$ cat src/rtl/branch_issue_sched.sv
// Branch reservation queue: collapsing, oldest-first select, CDB wakeup/bypass,
// one issue per cycle to a combinational branch unit, registered resolution.
module branch_issue_sched #(
  parameter int DEPTH = 4,
  parameter int TAG_W = 5
) (
  input  logic             clk,
  input  logic             rst_n,
  input  logic             alloc_valid,
  output logic             alloc_ready,
  input  logic [TAG_W-1:0] alloc_rob_tag,
  input  logic [1:0]       alloc_br_type,
  input  logic [31:0]      alloc_pc,
  input  logic [31:0]      alloc_imm,
  input  logic             alloc_pred_taken,
  input  logic [31:0]      alloc_pred_target,
  input  logic             alloc_src1_rdy,
  input  logic [TAG_W-1:0] alloc_src1_tag,
  input  logic [31:0]      alloc_src1_val,
  input  logic             alloc_src2_rdy,
  input  logic [TAG_W-1:0] alloc_src2_tag,
  input  logic [31:0]      alloc_src2_val,
  input  logic             cdb_valid,
  input  logic [TAG_W-1:0] cdb_tag,
  input  logic [31:0]      cdb_data,
  output logic [1:0]       bu_br_type,
  output logic [31:0]      bu_src1,
  output logic [31:0]      bu_src2,
  output logic [31:0]      bu_pc,
  output logic [31:0]      bu_imm,
  output logic [31:0]      bu_pred_target,
  output logic             bu_pred_taken,
  input  logic             bu_mispredict,
  input  logic [31:0]      bu_redirect_pc,
  output logic             res_valid,
  output logic [TAG_W-1:0] res_rob_tag,
  output logic             res_mispredict,
  output logic [31:0]      res_redirect_pc,
  input  logic             flush
);

  typedef struct packed {
    logic [TAG_W-1:0] rob_tag;
    logic [1:0]       br_type;
    logic [31:0]      pc;
    logic [31:0]      imm;
    logic             pred_taken;
    logic [31:0]      pred_target;
    logic             s1_rdy;
    logic [TAG_W-1:0] s1_tag;
    logic [31:0]      s1_val;
    logic             s2_rdy;
    logic [TAG_W-1:0] s2_tag;
    logic [31:0]      s2_val;
  } entry_t;

  entry_t           ent_q [DEPTH];
  entry_t           ent_d [DEPTH];
  entry_t           ent_w [DEPTH];
  logic [DEPTH-1:0] vld_q, vld_d;
  logic             res_valid_q, res_valid_d;
  logic [TAG_W-1:0] res_rob_tag_q, res_rob_tag_d;
  logic             res_mispredict_q, res_mispredict_d;
  logic [31:0]      res_redirect_pc_q, res_redirect_pc_d;

  entry_t           sel_ent, alloc_ent;
  logic [DEPTH-1:0] ge_sel;
  logic             sel_found, sel_valid, kill, alloc_fire, placed;

  // Select reads only registered ready bits, so a wakeup becomes visible next cycle.
  always_comb begin
    sel_found = 1'b0;
    sel_ent   = '0;
    ge_sel    = '0;
    for (int unsigned i = 0; i < DEPTH; i++) begin
      if (!sel_found && vld_q[i] && ent_q[i].s1_rdy && ent_q[i].s2_rdy) begin
        sel_found = 1'b1;
        sel_ent   = ent_q[i];
      end
      ge_sel[i] = sel_found;
    end
  end

  assign sel_valid   = sel_found & ~flush;
  assign kill        = sel_valid & bu_mispredict;
  assign alloc_ready = rst_n & ~vld_q[DEPTH-1] & ~flush & ~kill;
  assign alloc_fire  = alloc_valid & alloc_ready;

  assign bu_br_type     = sel_valid ? sel_ent.br_type     : '0;
  assign bu_src1        = sel_valid ? sel_ent.s1_val      : '0;
  assign bu_src2        = sel_valid ? sel_ent.s2_val      : '0;
  assign bu_pc          = sel_valid ? sel_ent.pc          : '0;
  assign bu_imm         = sel_valid ? sel_ent.imm         : '0;
  assign bu_pred_target = sel_valid ? sel_ent.pred_target : '0;
  assign bu_pred_taken  = sel_valid & sel_ent.pred_taken;

  always_comb begin
    alloc_ent             = '0;
    alloc_ent.rob_tag     = alloc_rob_tag;
    alloc_ent.br_type     = alloc_br_type;
    alloc_ent.pc          = alloc_pc;
    alloc_ent.imm         = alloc_imm;
    alloc_ent.pred_taken  = alloc_pred_taken;
    alloc_ent.pred_target = alloc_pred_target;
    alloc_ent.s1_tag      = alloc_src1_tag;
    alloc_ent.s2_tag      = alloc_src2_tag;
    alloc_ent.s1_rdy      = alloc_src1_rdy | (cdb_valid & (cdb_tag == alloc_src1_tag));
    alloc_ent.s2_rdy      = alloc_src2_rdy | (cdb_valid & (cdb_tag == alloc_src2_tag));
    alloc_ent.s1_val      = alloc_src1_rdy ? alloc_src1_val : cdb_data;
    alloc_ent.s2_val      = alloc_src2_rdy ? alloc_src2_val : cdb_data;
  end

  always_comb begin
    for (int unsigned i = 0; i < DEPTH; i++) begin
      ent_w[i] = ent_q[i];
      if (cdb_valid && !ent_q[i].s1_rdy && ent_q[i].s1_tag == cdb_tag) begin
        ent_w[i].s1_rdy = 1'b1;
        ent_w[i].s1_val = cdb_data;
      end
      if (cdb_valid && !ent_q[i].s2_rdy && ent_q[i].s2_tag == cdb_tag) begin
        ent_w[i].s2_rdy = 1'b1;
        ent_w[i].s2_val = cdb_data;
      end
    end
  end

  // Removal first (kill truncates at the issuing slot, otherwise collapse above it),
  // then allocation lands in the first slot left free.
  always_comb begin
    vld_d             = vld_q;
    placed            = 1'b0;
    res_valid_d       = sel_valid;
    res_rob_tag_d     = sel_valid ? sel_ent.rob_tag : '0;
    res_mispredict_d  = kill;
    res_redirect_pc_d = sel_valid ? bu_redirect_pc : '0;
    for (int unsigned i = 0; i < DEPTH; i++) ent_d[i] = ent_w[i];
    if (kill) begin
      vld_d = vld_q & ~ge_sel;
    end else if (sel_valid) begin
      for (int unsigned i = 0; i < DEPTH - 1; i++) begin
        if (ge_sel[i]) begin
          ent_d[i] = ent_w[i+1];
          vld_d[i] = vld_q[i+1];
        end
      end
      vld_d[DEPTH-1] = 1'b0;
    end
    for (int unsigned i = 0; i < DEPTH; i++) begin
      if (alloc_fire && !placed && !vld_d[i]) begin
        ent_d[i] = alloc_ent;
        vld_d[i] = 1'b1;
        placed   = 1'b1;
      end
    end
    if (flush) begin
      vld_d             = '0;
      res_valid_d       = 1'b0;
      res_rob_tag_d     = '0;
      res_mispredict_d  = 1'b0;
      res_redirect_pc_d = '0;
    end
  end

  always_ff @(posedge clk or negedge rst_n) begin
    if (!rst_n) begin
      vld_q             <= '0;
      res_valid_q       <= 1'b0;
      res_rob_tag_q     <= '0;
      res_mispredict_q  <= 1'b0;
      res_redirect_pc_q <= '0;
      for (int unsigned i = 0; i < DEPTH; i++) ent_q[i] <= '0;
    end else begin
      vld_q             <= vld_d;
      res_valid_q       <= res_valid_d;
      res_rob_tag_q     <= res_rob_tag_d;
      res_mispredict_q  <= res_mispredict_d;
      res_redirect_pc_q <= res_redirect_pc_d;
      for (int unsigned i = 0; i < DEPTH; i++) ent_q[i] <= ent_d[i];
    end
  end

  assign res_valid       = res_valid_q;
  assign res_rob_tag     = res_rob_tag_q;
  assign res_mispredict  = res_mispredict_q;
  assign res_redirect_pc = res_redirect_pc_q;

endmodule
$ cat config.mk
export PLATFORM = ihp-sg13g2
export DESIGN_NAME = branch_issue_sched
export DESIGN_NICKNAME = d
export VERILOG_FILES = /design/src/rtl/branch_issue_sched.sv
export SDC_FILE = /design/constraint.sdc
export NUM_CORES = 2
export LEC_CHECK = 0
export BUFFER_PORTS_ARGS = -buffer_cell sg13g2_buf_2
export CORE_UTILIZATION = 52
export DETAILED_ROUTE_END_ITERATION = 12
export PLACE_DENSITY = 0.76
export SLEW_MARGIN = 20
export SYNTH_ARGS = -nofsm -noshare
export SYNTH_HDL_FRONTEND = slang
export SYNTH_SLANG_ARGS = --single-unit
$ cat constraint.sdc
create_clock -name clk -period 2.5 [get_ports clk]
set_clock_uncertainty 0.2 [all_clocks]
set_input_delay 0.375 -clock clk [delete_from_list [all_inputs] [get_ports clk]]
set_output_delay 0.375 -clock clk [all_outputs]
set_load 0.02 [all_outputs]
==> out/results.txt <==
TritonCTS built the clock tree. The routed via count divided by cell count was 6.972. For this run, the detailed router's first-pass iteration total came to 5. Setup repair after global routing could not meet its margin everywhere.

The count of antenna-violating nets left after detailed routing was 0; the maximum buffer depth of the clock tree was 3. The tools report the overall global routing resource usage as 0.1418. The count of buffering cells on the critical path with inverters included came out at 5. Setup violations remaining at the end of the flow were counted as 0. Along the worst path, the maximum fanout reaches 8. The mean instance size in the synthesized netlist works out to 16.38 um2. Beginning of the worst register-to-register path: ent_q[397]. The total leakage power was 4193 nW; the total count of max-transition violations in the final report was 0.

The endpoint class of the critical path was a flip-flop. The hold violation count in the final report came out at 0. The design received a total of 0 well taps at floorplan. The transition time of the tightest slew-check pin works out to 0.5470 ns. The class of the most critical setup path was primary input to flip-flop.

The max capacitance violation total was 0; the area of the placeable core was 147300 um2. The root buffer cell chosen for the clock tree is sg13g2_buf_16. From bottom edge to top edge, the die measures 421.2 um.

Endpoint of the lowest-slack register-to-register path: ent_q[263]. The run gives 200800 um as the total routed wirelength. The cell taking the most area after synthesis was sg13g2_dfrbpq_1.

The growth of design area from synthesis to finish works out to 16.98%. The smallest hold slack is 0.06214 ns, and the flop and latch count out of synthesis is 763. Area share of the largest cell type after synthesis: 0.4819. In the layout the commonest cells are sg13g2_dfrbpq_1, sg13g2_nand2_1, sg13g2_buf_2, sg13g2_buf_1, sg13g2_nand3_1. The count of buffers added on input and output ports is 457.

The share of cells above drive strength 1 is 0.1447, and the achievable frequency is 0.4102 GHz. Synthesis produced 4735 cells. Sorting the synthesized cells by area gives the leading types as sg13g2_dfrbpq_1, sg13g2_mux2_1, sg13g2_nand2_1. The register clock-pin slew on the reported worst setup and hold paths was 0.02 ns. The latest clock arrival within the worst-skew pair was 0.35 ns.

The slowest cell on the critical path is sg13g2_nor2b_1. The congestion estimate from routability-driven global placement came to 0.5236. The tools report the warning count from the yosys run as 1.

Chip width: 421.2 um. The class of the tightest hold or removal check was primary input to flip-flop. The floorplan step defined a die boundary enclosing 177400 um2.

For the finished layout, the period the worst path requires is 2.438 ns. The checks that failed: max-fanout violations. The first global-routing pass estimated 299300 um of wire. The most critical setup path has its startpoint at flush. The total overflow left after global routing is 0. Across all layers, the routed design uses 39853 vias.

Counting distinct cell types in the post-synthesis netlist gives 30. The finished layout holds 5716 standard cells, fillers aside. After detailed routing, the average wire length per cell comes to 35.12 um. The total placed cells including tap cells came out at 5443.

Data on the critical path is required at its endpoint by 2.53 ns. The total number of nets in the final design was 5972. The run gives 2.47 ns as the signal arrival time at the worst endpoint. The most critical setup path has its endpoint at ent_q[293]. The run gives 4990 as the number of nets in the synthesized netlist. For the worst flop-to-flop path, the logic depth is 14. For the worst supply voltage drop on vdd, the log shows 10.01 mV. For the max-fanout violation count, the log shows 1. The final cycle utilization of the critical path is 0.9752, and the combined area of all synthesized cells is 77570 um2. In this run the power density over the cells is 366.5 nW/um2.

After detailed routing, the number of remaining DRC violations is 0. Sink count of the clock tree: 763. The flow ran to the end, but the final reports show violations.

Entering global routing, the biggest net connects 17 pins. The H-tree was split into 4 levels. Number of inserted diodes: 0. The detailed-placement wirelength estimate was 154200 um; the slack of the worst reg-to-reg path was 0.13 ns. For the summed negative setup slack over all endpoints, the log shows 0 ns. The number of antenna violations at the first check in global routing is 2, and the starting utilization of the core area is 0.5265. The run gives 458 as the number of top-level design ports. The number of logic stages on the critical path including buffering was 10. For the number of DRC violations after detailed-routing iteration 0, the log shows 3217. Leaving out fill and tap cells, the most frequent cell in the layout is sg13g2_dfrbpq_1.

Top cell family by delay on the critical path: buffers and inverters. Walking the worst path, the cells encountered are dlygate4sd3_1 > buf_2 > nor2_1 > nor2b_1 > buf_4 > buf_2 > buf_1 > and2_1 > mux2_1 > a21o_1. For the sequential area share after synthesis, the log shows 0.4819.

After floorplanning, the core was divided into 101 placement rows. Sort of element at the start of the critical path: a primary input. The number of global-route vias before repair was 39377; the total CTS buffers was 113. The largest single stage delay on the critical path is 0.45 ns.

By instance count, the cell type seen most on the critical path is sg13g2_buf_2. The normalized max-slew margin was 0.7819.
-- cells by family (layout without fill, tap and decap cells) --
group / after synthesis / after routing / synth area share
muxes: 332 / 332 / 0.07766
xor gates and xnor gates: 44 / 44 / 0.008234
DFF: 763 / 763 / 0.4819
AOI/OAI and AO/OA: 1056 / 1056 / 0.1568
buffers and inverters: 763 / 1744 / 0.09020
and+or+nand+nor: 1777 / 1777 / 0.1852
-- timing repair --
action,in CTS,in global routing
pin swaps,5,15
endpoints found under the setup margin,157,194
hold buffers,137,2
hold endpoints to repair,264,2
setup buffers,6,15
gates resized for setup,34,92
-- registers in the layout, indices dropped and copies added (netlist names) --
name and cells:
res_mispredict 1, res_valid 1, res_redirect_pc 32, vld_q 4
res_rob_tag 5, ent_q 720
-- worst min path at each step --
stage | to | depth (start not counted) | start | slack, ns
2_1_floorplan | ent_q[616] | 2 | ent_q[616] | 0.08
3_3_place_gp | ent_q[714] | 2 | ent_q[714] | 0.09
3_5_place_dp | ent_q[659] | 2 | ent_q[659] | 0.1
4_1_cts | ent_q[156] | 2 | alloc_pc[15] | 0
5_1_grt | ent_q[137] | 2 | alloc_imm[28] | 0.002
6_report | ent_q[156] | 2 | alloc_pc[15] | 0.06
-- final cells by class --
class / count / area, um2
fillers: 7299 / 56590
clock buffers: 114 / 5171
multi-input cells: 3209 / 33220
flip-flops and latches: 763 / 37390
repair buffers: 1415 / 13790
inverters: 215 / 1170
-- report_power, final --
part	total, W	switching [W]	internal (W)
clock network	0.0103	0.00364	0.00662
logic	0.00286	0.00148	0.00138
registers	0.0201	0.000926	0.0192
-- through the flow --
stage	setup WS [ns]	cell area, um2	utilization	total power [W]
floorplan	0.5954	77570	-	0.02171
global placement	0.1672	82680	0.5612	0.02267
detailed placement	0.07076	82690	0.5612	0.02284
CTS	0.002768	90230	0.6124	0.03311
global route	-0.05281	90740	0.6159	0.03407
finish	0.06205	90740	0.6159	0.03326
-- cell usage after synthesis, drive strengths merged --
library cell	instances
and4	2
o21ai	205
nor3	2
buf	548
a21oi	105
nor2b	16
nand2b	6
a221oi	203
nand2	729
inv	215
xor2	29
nand3b	1
and3	4
dfrbpq	763
mux2	332
nor2	319
nor4	41
xnor2	15
a22oi	266
and2	185
nand3	464
nand4	8
a21o	277
-- metal layers --
layer	wire (um)	GRT usage	vias to the layer above
Metal1	-	-	18969
Metal2	96940	0.3435	18916
Metal3	88530	0.2245	1909
Metal4	14620	0.009016	59
Metal5	672	0.001149	-
No activity file was read; power rests on OpenSTA's default activity.
